**src/rtl/div_unit.sv**
```systemverilog
// Radix-2 restoring divider (DIV/DIVU/REM/REMU) answering the RS execution-unit handshake.
// Latency: XLEN+1 cycles from accept to eu_valid_o for a normal divide, 1 cycle for divide-by-zero and signed overflow.
// Backpressure: one operation in flight; eu_ready_o only in IDLE, and the result is held in DONE until eu_ready_i.
module div_unit #(
    parameter int XLEN       = 64,
    parameter int RS_DEPTH   = 4,
    parameter int EU_CTL_LEN = 2,
    parameter int EXCEPT_LEN = 2,
    localparam int IDX_W     = (RS_DEPTH > 1) ? $clog2(RS_DEPTH) : 1,
    localparam int CNT_W     = $clog2(XLEN)
) (
    input  logic                  clk_i,
    input  logic                  rst_n_i,
    input  logic                  flush_i,
    input  logic                  eu_valid_i,
    output logic                  eu_ready_o,
    input  logic [EU_CTL_LEN-1:0] eu_ctl_i,
    input  logic [XLEN-1:0]       eu_rs1_i,
    input  logic [XLEN-1:0]       eu_rs2_i,
    input  logic [IDX_W-1:0]      eu_entry_idx_i,
    output logic                  eu_valid_o,
    input  logic                  eu_ready_i,
    output logic [IDX_W-1:0]      eu_entry_idx_o,
    output logic [XLEN-1:0]       eu_result_o,
    output logic                  eu_except_raised_o,
    output logic [EXCEPT_LEN-1:0] eu_except_code_o
);

    typedef enum logic [1:0] {
        S_IDLE = 2'd0,
        S_CALC = 2'd1,
        S_DONE = 2'd2
    } state_t;

    state_t            r_state;
    state_t            w_state_nxt;

    logic              r_sel_rem;   // 1: return remainder, 0: return quotient
    logic              r_neg_q;
    logic              r_neg_r;
    logic [IDX_W-1:0]  r_idx;
    logic [XLEN-1:0]   r_dvd;       // dividend shifting out, quotient shifting in
    logic [XLEN-1:0]   r_dvsr;
    logic [XLEN-1:0]   r_rem;
    logic [CNT_W-1:0]  r_cnt;
    logic [XLEN-1:0]   r_result;

    logic              w_idle;
    logic              w_accept;
    logic              w_signed;
    logic              w_rs1_neg;
    logic              w_rs2_neg;
    logic [XLEN-1:0]   w_abs1;
    logic [XLEN-1:0]   w_abs2;
    logic              w_div_zero;
    logic              w_ovf;
    logic              w_special;
    logic [XLEN-1:0]   w_special_res;
    logic [XLEN:0]     w_partial;
    logic [XLEN:0]     w_diff;
    logic              w_ge;
    logic [XLEN-1:0]   w_rem_nxt;
    logic [XLEN-1:0]   w_dvd_nxt;
    logic [XLEN-1:0]   w_quot_fix;
    logic [XLEN-1:0]   w_rem_fix;
    logic [XLEN-1:0]   w_final;

    assign w_idle   = (r_state == S_IDLE);
    // flush wins over a simultaneous accept
    assign w_accept = eu_valid_i & w_idle & ~flush_i;

    // Operand preparation and special-case detection on the incoming pair
    assign w_signed      = ~eu_ctl_i[0];
    assign w_rs1_neg     = w_signed & eu_rs1_i[XLEN-1];
    assign w_rs2_neg     = w_signed & eu_rs2_i[XLEN-1];
    assign w_abs1        = w_rs1_neg ? -eu_rs1_i : eu_rs1_i;
    assign w_abs2        = w_rs2_neg ? -eu_rs2_i : eu_rs2_i;
    assign w_div_zero    = (eu_rs2_i == '0);
    assign w_ovf         = w_signed & (eu_rs1_i == {1'b1, {(XLEN-1){1'b0}}}) & (eu_rs2_i == '1);
    assign w_special     = w_div_zero | w_ovf;
    assign w_special_res = w_div_zero ? (eu_ctl_i[1] ? eu_rs1_i : '1)
                                      : (eu_ctl_i[1] ? '0 : eu_rs1_i);

    // One restoring step: a borrow out of the trial subtraction means partial < divisor
    assign w_partial  = {r_rem, r_dvd[XLEN-1]};
    assign w_diff     = w_partial - {1'b0, r_dvsr};
    assign w_ge       = ~w_diff[XLEN];
    assign w_rem_nxt  = w_ge ? w_diff[XLEN-1:0] : w_partial[XLEN-1:0];
    assign w_dvd_nxt  = {r_dvd[XLEN-2:0], w_ge};
    assign w_quot_fix = r_neg_q ? -w_dvd_nxt : w_dvd_nxt;
    assign w_rem_fix  = r_neg_r ? -w_rem_nxt : w_rem_nxt;
    assign w_final    = r_sel_rem ? w_rem_fix : w_quot_fix;

    // State register
    always_ff @(posedge clk_i or negedge rst_n_i) begin
        if (!rst_n_i) r_state <= S_IDLE;
        else          r_state <= w_state_nxt;
    end

    // Next-state and handshake outputs
    always_comb begin
        w_state_nxt = r_state;
        eu_ready_o  = 1'b0;
        eu_valid_o  = 1'b0;
        case (r_state)
            S_IDLE: begin
                eu_ready_o = 1'b1;
                if (w_accept) w_state_nxt = w_special ? S_DONE : S_CALC;
            end
            S_CALC: begin
                if (r_cnt == '0) w_state_nxt = S_DONE;
            end
            S_DONE: begin
                eu_valid_o = 1'b1;
                if (eu_ready_i) w_state_nxt = S_IDLE;
            end
            default: w_state_nxt = S_IDLE;
        endcase
        if (flush_i) w_state_nxt = S_IDLE;
    end

    // Datapath: capture on accept, iterate in CALC, register the sign-fixed result on the last step
    always_ff @(posedge clk_i or negedge rst_n_i) begin
        if (!rst_n_i) begin
            r_sel_rem <= 1'b0;
            r_neg_q   <= 1'b0;
            r_neg_r   <= 1'b0;
            r_idx     <= '0;
            r_dvd     <= '0;
            r_dvsr    <= '0;
            r_rem     <= '0;
            r_cnt     <= '0;
            r_result  <= '0;
        end else if (w_accept) begin
            r_sel_rem <= eu_ctl_i[1];
            r_neg_q   <= w_rs1_neg ^ w_rs2_neg;
            r_neg_r   <= w_rs1_neg;
            r_idx     <= eu_entry_idx_i;
            r_dvd     <= w_abs1;
            r_dvsr    <= w_abs2;
            r_rem     <= '0;
            r_cnt     <= CNT_W'(XLEN - 1);
            if (w_special) r_result <= w_special_res;
        end else if ((r_state == S_CALC) && !flush_i) begin
            r_dvd <= w_dvd_nxt;
            r_rem <= w_rem_nxt;
            r_cnt <= r_cnt - CNT_W'(1);
            if (r_cnt == '0) r_result <= w_final;
        end
    end

    assign eu_entry_idx_o     = r_idx;
    assign eu_result_o        = r_result;
    assign eu_except_raised_o = 1'b0;
    assign eu_except_code_o   = '0;

endmodule

```
**config.mk**
```make
export PLATFORM = ihp-sg13g2
export DESIGN_NAME = div_unit
export DESIGN_NICKNAME = d
export VERILOG_FILES = /design/src/rtl/div_unit.sv
export SDC_FILE = /design/constraint.sdc
export NUM_CORES = 1
export LEC_CHECK = 0
export ABC_AREA = 0
export BUFFER_PORTS_ARGS = -buffer_cell sg13g2_buf_2
export CORE_ASPECT_RATIO = 0.6
export CORE_MARGIN = 35
export CORE_UTILIZATION = 40
export CTS_CLUSTER_SIZE = 7
export DETAILED_ROUTE_END_ITERATION = 12
export HOLD_SLACK_MARGIN = 0.1
export PLACE_DENSITY = 0.59
export RECOVER_POWER = 25
export SETUP_SLACK_MARGIN = 0.15
export SLEW_MARGIN = 20
export SYNTH_ARGS = -nofsm -noshare
export SYNTH_HDL_FRONTEND = slang
export SYNTH_SLANG_ARGS = --single-unit
```
**constraint.sdc**
```tcl
create_clock -name clk_i -period 3.6 [get_ports clk_i]
set_input_delay 0.18 -clock clk_i [delete_from_list [all_inputs] [get_ports clk_i]]
set_output_delay 0.18 -clock clk_i [all_outputs]
set_load 0.01 [all_outputs]
```
# Yosys cells after proc, flatten, opt, wreduce, memory -nomap -nowiden
# Index checks and enable logic that the tools add are counted.
# word_totals
mem_bits_ro	0
ram_bits	0
latch_bits	0
inputBits	137
n_memories	0
ff_bits	269
# op_classes
muxes	27
shift	0
n_div	0
n_bitwise	11
multipliers	0
n_reduce_logical	9
magnitude_cmp	0
n_eq_ne	8
n_addsub	6
# op_table
cell	n
64-bit 2-to-1 mux	17
64-bit negator	4
64-bit == test, second input constant	2
65-bit by 64-bit subtractor with 65-bit output	1
64-bit zero test	1
6-bit 2-to-1 mux	2
2-bit 2-to-1 mux	5
1-bit bitwise AND	6
6-bit zero test	1
3-bit inequality test, second input constant	2
2-bit case mux with 3 select lines	1
3-bit AND reduction	2
6-bit by 1-bit subtractor with 6-bit output, second input constant	1
2-bit nonzero test	2
3-bit by 2-bit inequality test with 1-bit output, second input constant	1
1-bit inverter	3
2-bit by 1-bit == test with 1-bit output, second input constant	1
2-bit == test, second input constant	1
2-bit zero test	1
1-bit 2-to-1 mux	2
2-bit by 1-bit inequality test with 1-bit output, second input constant	1
1-bit logical AND	1
1-bit zero test	1
1-bit bitwise OR	1
1-bit bitwise XOR	1

# Logic depth before layout (Yosys ltp)
# Gate-level depths: netlist (run 1).
# depth
ltp_word	8
ltp_mapped	33

# Worst setup path after synthesis (run 1)
# OpenSTA, ideal clock, no wires.
# synth_timing
kind	reg-to-reg
startpoint	register r_dvsr[18]
endpoint	register r_result[59] (netlist: eu_result_o[59])
t_required_ns	3.481
synth_period_minus_slack_ns	3.720
path_stages_with_launch	31
slack_ns	-0.120
arrival_time_ns	3.601
path_cell_list	dfrbpq_1 buf_2 xor2_1 or4_1 buf_1 or4_1 or2_1 buf_1 a21o_1 nand3_1 buf_4 a21o_1 buf_4 a221oi_1 buf_2 buf_4 o21ai_1 xnor2_1 or3_1 buf_2 or4_1 buf_2 nor4_2 nand4_1 buf_4 nor3_2 and2_1 a21oi_1 xor2_1 a221oi_1 mux2_1
# synth_via
elab_chain_cells	8
elab_cells_between_ends	11
classes_between	add/sub (3); mux (7); bitwise (1)
# synth_lines
element	line	rtl
from (decl)	43	logic [XLEN-1:0] r_dvsr;
from (signal assigned)	140	r_dvsr <= w_abs2;
65-bit by 64-bit subtractor with 65-bit output (*)	86	assign w_diff = w_partial - {1'b0, r_dvsr};
64-bit 2-to-1 mux / 1-bit inverter (equally long branches)	88, 87	
64-bit negator (on tied branches)	91, 90	
64-bit 2-to-1 mux (on tied branches)	91, 90	
64-bit 2-to-1 mux (*)	92	assign w_final = r_sel_rem ? w_rem_fix : w_quot_fix;
64-bit 2-to-1 mux (*)	148	if (r_cnt == '0) r_result <= w_final;
64-bit 2-to-1 mux (*)	144	end else if ((r_state == S_CALC) && !flush_i) begin
64-bit 2-to-1 mux (*)	134	end else if (w_accept) begin
to (signal assigned)	143	if (w_special) r_result <= w_special_res;
to (signal assigned)	148	
to (decl)	46	logic [XLEN-1:0] r_result;
# Every way passes the cells marked *; elsewhere a longest branch is shown, timed or not. The select of a mux whose other input is x is not followed.
# A chain may end at the register's enable or synchronous reset.

# Worst setup path in the final report (run 1)
# layout_timing
startpoint	register r_dvsr[18]
endpoint	register r_result[18] (netlist: eu_result_o[18])
# Same word-level chain as after synthesis.

==> results.ini, run 1 <==
[cells_and_area]
num-fill-cells=6845
drive_above_1_share=0.1179
area_growth_pct=22.06
fin_cells=4454
final_util=0.4990
num-nets-final=4591
antenna_cells=0

[floorplan]
die_width_um=507.3
coreArea_um2=112300
dieHeight_um=332.4
ios=208
n_tap_cell=0
initial_core_util=0.4088
rows=68
die_area_um2=168600

[placed_design]
dp_hpwl_mm=116.7
port_buffers=204
dp_cells=4245
gp_congestion=0.5339
preCtsSetupSlack_ns=-0.4877

[global_routing]
grt_pass1_wl_mm=202.6
grt_overflow=0
grt_max_degree=9
grt_usage=0.1026
antenna_found_initial=0
grt_pass1_vias=27800

[detailed_routing]
final_antenna_net_count=0
dr.first_iter.drc_count=1382
drt-wirelength-per-cell_um=31.36
drcViolationCount=0
vias=27410
routed_wl_mm=139.7
dr.pass1.iters=5
vias_per_cell=6.154

[critical_path]
reg2regPathDepth=45
crit_path_max_fanout=4
crit_buf_inv=38
criticalPathCategory=reg -> reg
crit_slowest_cell=dfrbpq_2
cpMostUsedCell=buf_1
slowest_delay_ns=0.20
crit_family=buffers and inverters
cp.required_ns=3.76
path_depth=45
r2r-end=eu_result_o[18]
critPathCaptureType=flop
worst_setup_path_start_kind=flop
regToRegStartpoint=r_dvsr[18]
r2r_slack_ns=-0.32
cp.arrival_ns=4.08

[clocking]
clk_latency_ns=0.28
cts_max_level=3
cts_buffers=48
clock-root-buffer=buf_16
clockBufferDepth=3
cts_sinks=269
cts_tree=done
clk_pin_slew_ns=0.03

[timing]
worst_slew_pin_slew_ns=0.7737
finalWorstSetupSlack_ns=-0.3206
post-route-min-period_ns=3.921
clock_skew_ns=0.01056
slew_violations=0
hold_violations=0
fin_crit_sh=1.089
rsz0062_at_grt=true
setup_viol=53
relSlewSlack=0.6914
drv_fanout=0
fmaxAchievable_mhz=255.1

[hold_path]
worstHoldEndpoint=r_dvsr[44]
hold_start=eu_rs2_i[44]
worstHoldPathType=in -> reg
hold_path_depth=3

[power]
ir_drop_v=0.006447
p_leak_uw=3.811
total_power_uw=13080
powerDensity_nw_per_um2=233.5

[logic_synthesis]
synthCells=3589
ys_ff_latch=269
ys.flop_type=dfrbpq_1
syn_avg_cell_area_um2=12.79
ys_types=39
syn-cell-area_um2=45900
ys_seq_area_frac=0.2871
yosys_warnings=1

[outcome]
violations=negative setup slack
status=finished with violations

[job]
drv_cap=0

==> cell families after synthesis <==
| group | after synthesis | share of synthesized area |
|---|---|---|
| muxes | 86 | 0.03400 |
| buffers and inverters | 639 | 0.1110 |
| AOI/OAI and AO/OA | 848 | 0.1834 |
| other | 1 | 0.0001581 |
| xor gates and xnor gates | 384 | 0.1214 |
| DFF | 269 | 0.2871 |
| and+or+nand+nor | 1362 | 0.2628 |
==> repair_timing <==
| action | in CTS | in global routing |
|---|---|---|
| setup endpoints to repair | 69 | 82 |
| resized for setup | 86 | 99 |
| hold endpoints to repair | 30 | 0 |
| pin swaps | 79 | 100 |
| setup buffers | 53 | 74 |
| hold buffers | 32 | 0 |
==> cell type report <==
cell class | count | area, µm² | share of cell area
multi-input cells | 2680 | 28120 | 0.5019
flip-flops and latches | 269 | 13200 | 0.2355
repair buffers | 1303 | 11640 | 0.2078
clock buffers | 49 | 2223 | 0.03967
inverters | 149 | 811.0 | 0.01448
tie cells | 3 | 21.77 | 0.0003886
clock inverters | 1 | 10.89 | 0.0001943
==> placed cells by master, fill, tap and decap left out, types with 64 or more instances in the layout <==
master,Yosys,layout
a21oi_1,227,185
a221oi_1,73,73
buf_1,362,927
buf_2,75,261
dfrbpq_1,269,259
inv_1,149,149
mux2_1,86,85
nand2_1,390,382
nand2b_1,94,93
nand3_1,64,64
nor2_1,287,275
nor2b_1,76,72
nor3_1,83,77
o21ai_1,432,432
xnor2_1,257,257
xor2_1,127,127
==> power by group <==
part / switching, µW / internal, µW
Clock: 1050 / 1980
Combinational: 2700 / 2120
Sequential: 451 / 4770
Total: 4200 / 8880
==> through the flow <==
stage                     hold WS [ns]  setup TNS, ns  cell area [µm²]
after floorplan                 0.2358        -0.4428            46020
after global placement          0.2744         -26.68            51140
after detailed placement        0.2753         -26.79            51140
after CTS                       0.1003         -3.571            54990
after global routing            0.1097         -17.96            56020
final                           0.1569         -4.649            56020
==> worst max path at each step <==
stage | start | slack [ns] | end
2_1_floorplan | eu_rs2_i[1] | -0.03 | eu_result_o[23]
3_3_place_gp | eu_rs2_i[2] | -0.48 | eu_result_o[61]
3_5_place_dp | eu_rs2_i[1] | -0.49 | eu_result_o[12]
4_1_cts | r_dvsr[15] | -0.25 | eu_result_o[57]
5_1_grt | r_rem[17] | -0.53 | eu_result_o[59]
6_report | r_dvsr[18] | -0.32 | eu_result_o[18]
==> tightest hold or removal path, cell delays in order <==
cell	delay, ns
buf_2	0.08
xnor2_1	0.09
o21ai_1	0.05
==> synth_stat cells (29+ instances only) <==
library cell,number,share of area
buf_2,75,0.015
or4_1,29,0.0092
xor2_1,127,0.040
buf_1,362,0.057
and2_1,56,0.011
or2_1,61,0.012
nor4_1,54,0.013
nor3_1,83,0.016
buf_4,35,0.011
nand3_1,64,0.013
a21o_1,60,0.017
dfrbpq_1,269,0.29
mux2_1,86,0.034
inv_1,149,0.018
a21oi_1,227,0.045
nand2_1,390,0.062
o21ai_1,432,0.085
a22oi_1,53,0.013
or3_1,31,0.0086
nor2b_1,76,0.015
nand2b_1,94,0.019
nor2_1,287,0.045
a221oi_1,73,0.023
xnor2_1,257,0.081
nand4_1,52,0.012
==> sequential cells by signal (all words and copies together), names as in the netlist <==
name and cells:
eu_entry_idx_o 2, eu_result_o 64, r_cnt 6, r_dvd 64
r_dvsr 64, r_neg_q 1, r_neg_r 1, r_rem 64
r_sel_rem 1, r_state 2
==> layer usage <==
layer   vias to the layer above  share of wire  wire (µm)  GRT usage
Metal5                        -          0.010       1436   0.003759
Metal4                       32          0.031       4347   0.001868
Metal3                      682           0.52      72750     0.1995
Metal2                    12770           0.44      61130     0.2043
Metal1                    13930              -          -          -
(Power assumes the default switching activity.)
==> run 2: changes to the inputs <==
--- a/config.mk
+++ b/config.mk
@@ -8,10 +8,11 @@
 export ABC_AREA = 0
 export BUFFER_PORTS_ARGS = -buffer_cell sg13g2_buf_2
 export CORE_ASPECT_RATIO = 0.6
-export CORE_MARGIN = 35
+export CORE_MARGIN = 18
 export CORE_UTILIZATION = 40
 export CTS_CLUSTER_SIZE = 7
 export DETAILED_ROUTE_END_ITERATION = 12
+export GPL_TIMING_DRIVEN = 0
 export HOLD_SLACK_MARGIN = 0.1
 export PLACE_DENSITY = 0.59
 export RECOVER_POWER = 25
==> run 2 against run 1 <==
Against the previous run: the flow still finishes with violations (negative setup slack); sequential share of layout area shrank 0.18 points; fmax shrank 26%; critical endpoint is now eu_result_o[44]; die area shrank 16%; sequential cell count is the same; setup slack lost 1.3 ns; routed wire length grew 19%; power grew 4.6%; largest power group is now combinational logic.
==> results.ini, run 2 (synthesis gave the netlist of run 1 again) <==
[outcome]
status=finished with violations
violations=negative setup slack

[global_routing]
grt_pass1_vias=27700
antenna_found_initial=0
grt_usage=0.1468
grt_max_degree=9
grt_overflow=0
grt_pass1_wl_mm=227.9

[detailed_routing]
vias=28170
dr.first_iter.drc_count=2034
drcViolationCount=0
wl_metal3_mm=89.79
vias_per_cell=6.504
drt-wirelength-per-cell_um=38.50
final_antenna_net_count=0
maxUsedRoutingLayer=Metal5
routed_wl_mm=166.7
wl_metal4_mm=7.494
dr.pass1.iters=5
wirelength_metal2_mm=62.25

[critical_path]
cp.required_ns=3.73
criticalPathCategory=reg -> reg
cpMostUsedCell=buf_1
crit_family=buffers and inverters
regToRegStartpoint=r_rem[3]
r2r-end=eu_result_o[44]
cp.arrival_ns=5.40
reg2regPathDepth=46
r2r_slack_ns=-1.67
worst_setup_path_start_kind=flop
crit_buf_inv=32
crit_slowest_cell=o21ai_1
critPathCaptureType=flop
slowest_delay_ns=0.49
crit_path_max_fanout=8

[hold_path]
hold_start=eu_rs2_i[18]
worstHoldEndpoint=r_dvsr[18]
worstHoldPathType=in -> reg
hold_path_depth=3

[cells_and_area]
mostFrequentLayoutCells=buf_1, o21ai_1, nand2_1
mostFrequentLayoutCell=buf_1
final_util=0.4949
num-nets-final=4468
antenna_cells=0
area_growth_pct=22.84
drive_above_1_share=0.1238

[clocking]
cts_max_level=3
cts_tree=done
clock-root-buffer=buf_16
cts_sinks=269
clk_pin_slew_ns=0.03
clk_latency_ns=0.29
cts_buffers=48
clockBufferDepth=3

[placed_design]
port_buffers=144
gp_congestion=0.5998
preCtsSetupSlack_ns=-3.594
dp_hpwl_mm=135.5

[floorplan]
ios=208
die_area_um2=141200
die_width_um=473.3
coreArea_um2=113900
initial_core_util=0.4029
n_tap_cell=0
dieHeight_um=298.4
rows=69

[timing]
hold_violations=0
finalWorstSetupSlack_ns=-1.667
fin_crit_sh=1.463
slew_violations=0
drv_fanout=0
fmaxAchievable_mhz=189.9
worst_slew_pin_slew_ns=0.9656
clock_skew_ns=0.01349
post-route-min-period_ns=5.267
relSlewSlack=0.6149
rsz0062_at_grt=true
hold_ws_ns=0.1622
setup_viol=122

[power]
ir_drop_v=0.007794
powerDensity_nw_per_um2=242.7
p_leak_uw=3.925

[job]
drv_cap=0

## run 2: cell types whose count changed in the layout (fill, tap and decap cells not counted), moves of 12 or more
cell           delta
buf_1           -114
buf_16           +26
nor2_2           +23
dlygate4sd3_1    +12
nor2_1           -23
buf_2            -57
## run 2: cell type report
type	instances	area, µm²
Clock inverter	1	10.89
Multi-Input combinational cell	2680	28260
Clock buffer	49	2223
Buffer	490	5039
Tie cell	3	21.77
Inverter	149	811.0
Timing Repair Buffer	690	6833
Fill cell	6911	57550
Sequential cell	269	13180
## run 2: where the power goes
group          switching (µW)  internal (µW)
combinational            3400           2300
clock                    1110           1980
sequential                133           4760
## run 2: worst max-delay path by stage
| stage | to | cells after the start | slack [ns] | from |
|---|---|---|---|---|
| floorplan | eu_result_o[23] | 31 | -0.03 | eu_rs2_i[1] |
| global placement | eu_result_o[35] | 30 | -1.39 | r_dvsr[11] |
| detailed placement | eu_result_o[35] | 39 | -3.59 | r_dvsr[44] |
| CTS | eu_result_o[62] | 44 | -1.30 | r_dvd[63] |
| global route | eu_result_o[59] | 45 | -1.76 | r_dvd[63] |
| finish | eu_result_o[44] | 46 | -1.67 | r_rem[3] |
## run 2: per-stage QoR
step,cells,power (µW),instance area [µm²],setup TNS (ns)
finish,4331,13690,56380,-100.45
global route,4331,14090,56380,-118.64
CTS,4247,12970,54720,-72.60
detailed placement,3958,9539,48940,-251.70
global placement,3735,9375,47330,-184.88
floorplan,3591,8016,46020,-0.4428
## run 2: routing by layer
layer | vias up | track usage
Metal1 | 13660 | -
Metal2 | 13100 | 0.2560
Metal3 | 1208 | 0.2955
Metal4 | 197 | 0.005618
Metal5 | - | 0.02233
## run 2: what timing repair did
item | CTS | global route
setup buffers | 195 | 84
hold buffers | 44 | 0
setup endpoints to repair | 140 | 144
endpoints found under the hold margin | 42 | 0
gates resized for setup | 207 | 151
pin swaps | 95 | 144
## run 2: worst register-to-register path, delay by kind of cell (launching register included)
kind            cells  stage delay (ns)
compound gates      8             1.55
xor+xnor            2             0.36
buf+inv            32             2.47
flops               1             0.17
simple gates        4             0.52
==> run 3: changes to the inputs <==
--- a/config.mk
+++ b/config.mk
@@ -9,12 +9,12 @@
 export BUFFER_PORTS_ARGS = -buffer_cell sg13g2_buf_2
 export CORE_ASPECT_RATIO = 0.6
 export CORE_MARGIN = 18
-export CORE_UTILIZATION = 40
+export CORE_UTILIZATION = 25
 export CTS_CLUSTER_SIZE = 7
 export DETAILED_ROUTE_END_ITERATION = 12
 export GPL_TIMING_DRIVEN = 0
 export HOLD_SLACK_MARGIN = 0.1
-export PLACE_DENSITY = 0.59
+export PLACE_DENSITY = 0.41
 export RECOVER_POWER = 25
 export SETUP_SLACK_MARGIN = 0.15
 export SLEW_MARGIN = 20
==> run 3 against run 2 <==
Against the previous run: the run still ends with negative setup slack unresolved; critical path depth up 16; setup slack got worse by 0.62 ns; die area increased by 53%; via count is 2.6% lower; non-clock buffer count decreased by 54; sequential share of layout area grew 0.16 points; cell count down 1.2%; critical path type unchanged.
==> results.ini, run 3 (synthesis gave the netlist of run 1 again) <==
[power]
p_switching_uw=4785
powerDensity_nw_per_um2=246.0
p_leak_uw=8.118
pwr-share-seq=0.355
internal-power_uw=8981
clkPwrFrac=0.229
p_sw_frac=0.3474
ir_drop_v=0.01485
combPwrFrac=0.416

[outcome]
status=finished with violations
violations=negative setup slack

[floorplan]
n_tap_cell=0
coreArea_um2=181700
rows=87
dieHeight_um=367.9
die_width_um=589.2
die_area_um2=216700
initial_core_util=0.2526
ios=208

[global_routing]
grt_pass1_wl_mm=253.6
grt_max_degree=9
grt_pass1_vias=28250
antenna_found_initial=0
grt_usage=0.1088
grt_overflow=0

[timing]
drv_fanout=0
worst_slew_pin_slew_ns=0.9546
rsz0062_at_grt=true
slew_violations=0
setup_viol=103
fin_crit_sh=1.636
hold_violations=0
finalWorstSetupSlack_ns=-2.291
post-route-min-period_ns=5.891
fmaxAchievable_mhz=169.8
clock_skew_ns=0.01537
relSlewSlack=0.6193

[clocking]
clk_latency_ns=0.31
clock-root-buffer=buf_16
clk_pin_slew_ns=0.03
cts_sinks=269
cts_buffers=48
clockBufferDepth=3
cts_tree=done
cts_max_level=3

[cells_and_area]
num-nets-final=4414
mostFrequentLayoutCells=buf_1, o21ai_1, nand2_1
num-fill-cells=12520
area_growth_pct=22.02
fin_cells=4277
antenna_cells=0
drive_above_1_share=0.1167
seq_area_um2=13180
mostFrequentLayoutCell=buf_1
multi_input_area_um2=28160

[placed_design]
dp_hpwl_mm=158.1
dp_cells=3960
preCtsSetupSlack_ns=-3.961
port_buffers=144
gp_congestion=0.5307

[detailed_routing]
wirelength_metal2_mm=71.14
wl_metal4_mm=3.919
dr.first_iter.drc_count=1613
drt-wirelength-per-cell_um=44.09
final_antenna_net_count=0
vias_per_cell=6.415
routed_wl_mm=188.6
wl_metal3_mm=106.8
drcViolationCount=0
dr.pass1.iters=5
vias=27440

[critical_path]
cp.arrival_ns=6.05
slowest_delay_ns=0.44
r2r_slack_ns=-2.29
crit_slowest_cell=o21ai_1
cp.required_ns=3.76
worst_setup_path_start_kind=flop
cpMostUsedCell=buf_1
critPathCaptureType=flop
reg2regPathDepth=62
criticalPathCategory=reg -> reg
crit_path_max_fanout=3

[job]
drv_cap=0

[hold_path]
hold_path_depth=3
worstHoldPathType=in -> reg

==> run 3: final cells by class <==
class,instances,area share
tie cells,3,0.0003888
repair buffers,636,0.1197
clock buffers,49,0.03969
inverters,149,0.01448
clock inverters,1,0.0001944
flip-flops and latches,269,0.2354
plain buffers,490,0.08741
multi-input cells,2680,0.5028
==> run 3: worst max-delay path: cells and delay by family, from the launching register on <==
kind	cells	cell delay [ns]
flops	1	0.19
compound gates	9	1.34
xor+xnor	2	0.35
simple gates	3	0.40
buf+inv	48	3.44
==> run 3: path summary, 6_finish.rpt <==
check                           startpoint         endpoint
max                               r_rem[3]  eu_result_o[44]
min                            eu_rs2_i[2]        r_dvsr[2]
max reg2reg                       r_rem[3]  eu_result_o[44]
min reg2reg                eu_result_o[42]  eu_result_o[42]
max in group asynchronous          rst_n_i  eu_result_o[16]
min in group asynchronous          rst_n_i        r_dvd[40]
==> run 3: stage by stage <==
step           instance area [µm²]    util  power, µW  hold WS (ns)  setup TNS (ns)
6_report                     56000  0.3082      13770        0.1602         -120.28
5_1_grt                      56000  0.3082      14290        0.1010         -148.24
4_1_cts                      54070  0.2976      13300        0.1002          -97.59
3_5_place_dp                 48960  0.2695       9762        0.2794         -291.28
3_3_place_gp                 47330  0.2605       9629        0.2756         -277.25
2_1_floorplan                46020       -       8016        0.2358         -0.4428
==> run 3: what timing repair did <==
item,CTS,global route
endpoints found under the hold margin,71,1
hold buffers,73,1
endpoints found under the setup margin,144,140
resized for setup,155,163
pin swaps,74,120
setup buffers,95,98
==> run 3: power by group through the flow <==
stage               Sequential [µW]  Combinational (µW)  Clock, µW
floorplan                      4890                3130          0
global route                   4920                6100       3270
global placement               4970                4660          0
CTS                            4890                5270       3140
detailed placement             4920                4840          0
finish                         4890                5730       3150
==> run 3: per-layer routing <==
layer / track usage / vias to the layer above / part of all wire
Metal5: 0.01365 / - / 0.035
Metal4: 0.002225 / 131 / 0.021
Metal3: 0.2302 / 766 / 0.57
Metal2: 0.1815 / 12990 / 0.38
Metal1: - / 13550 / -
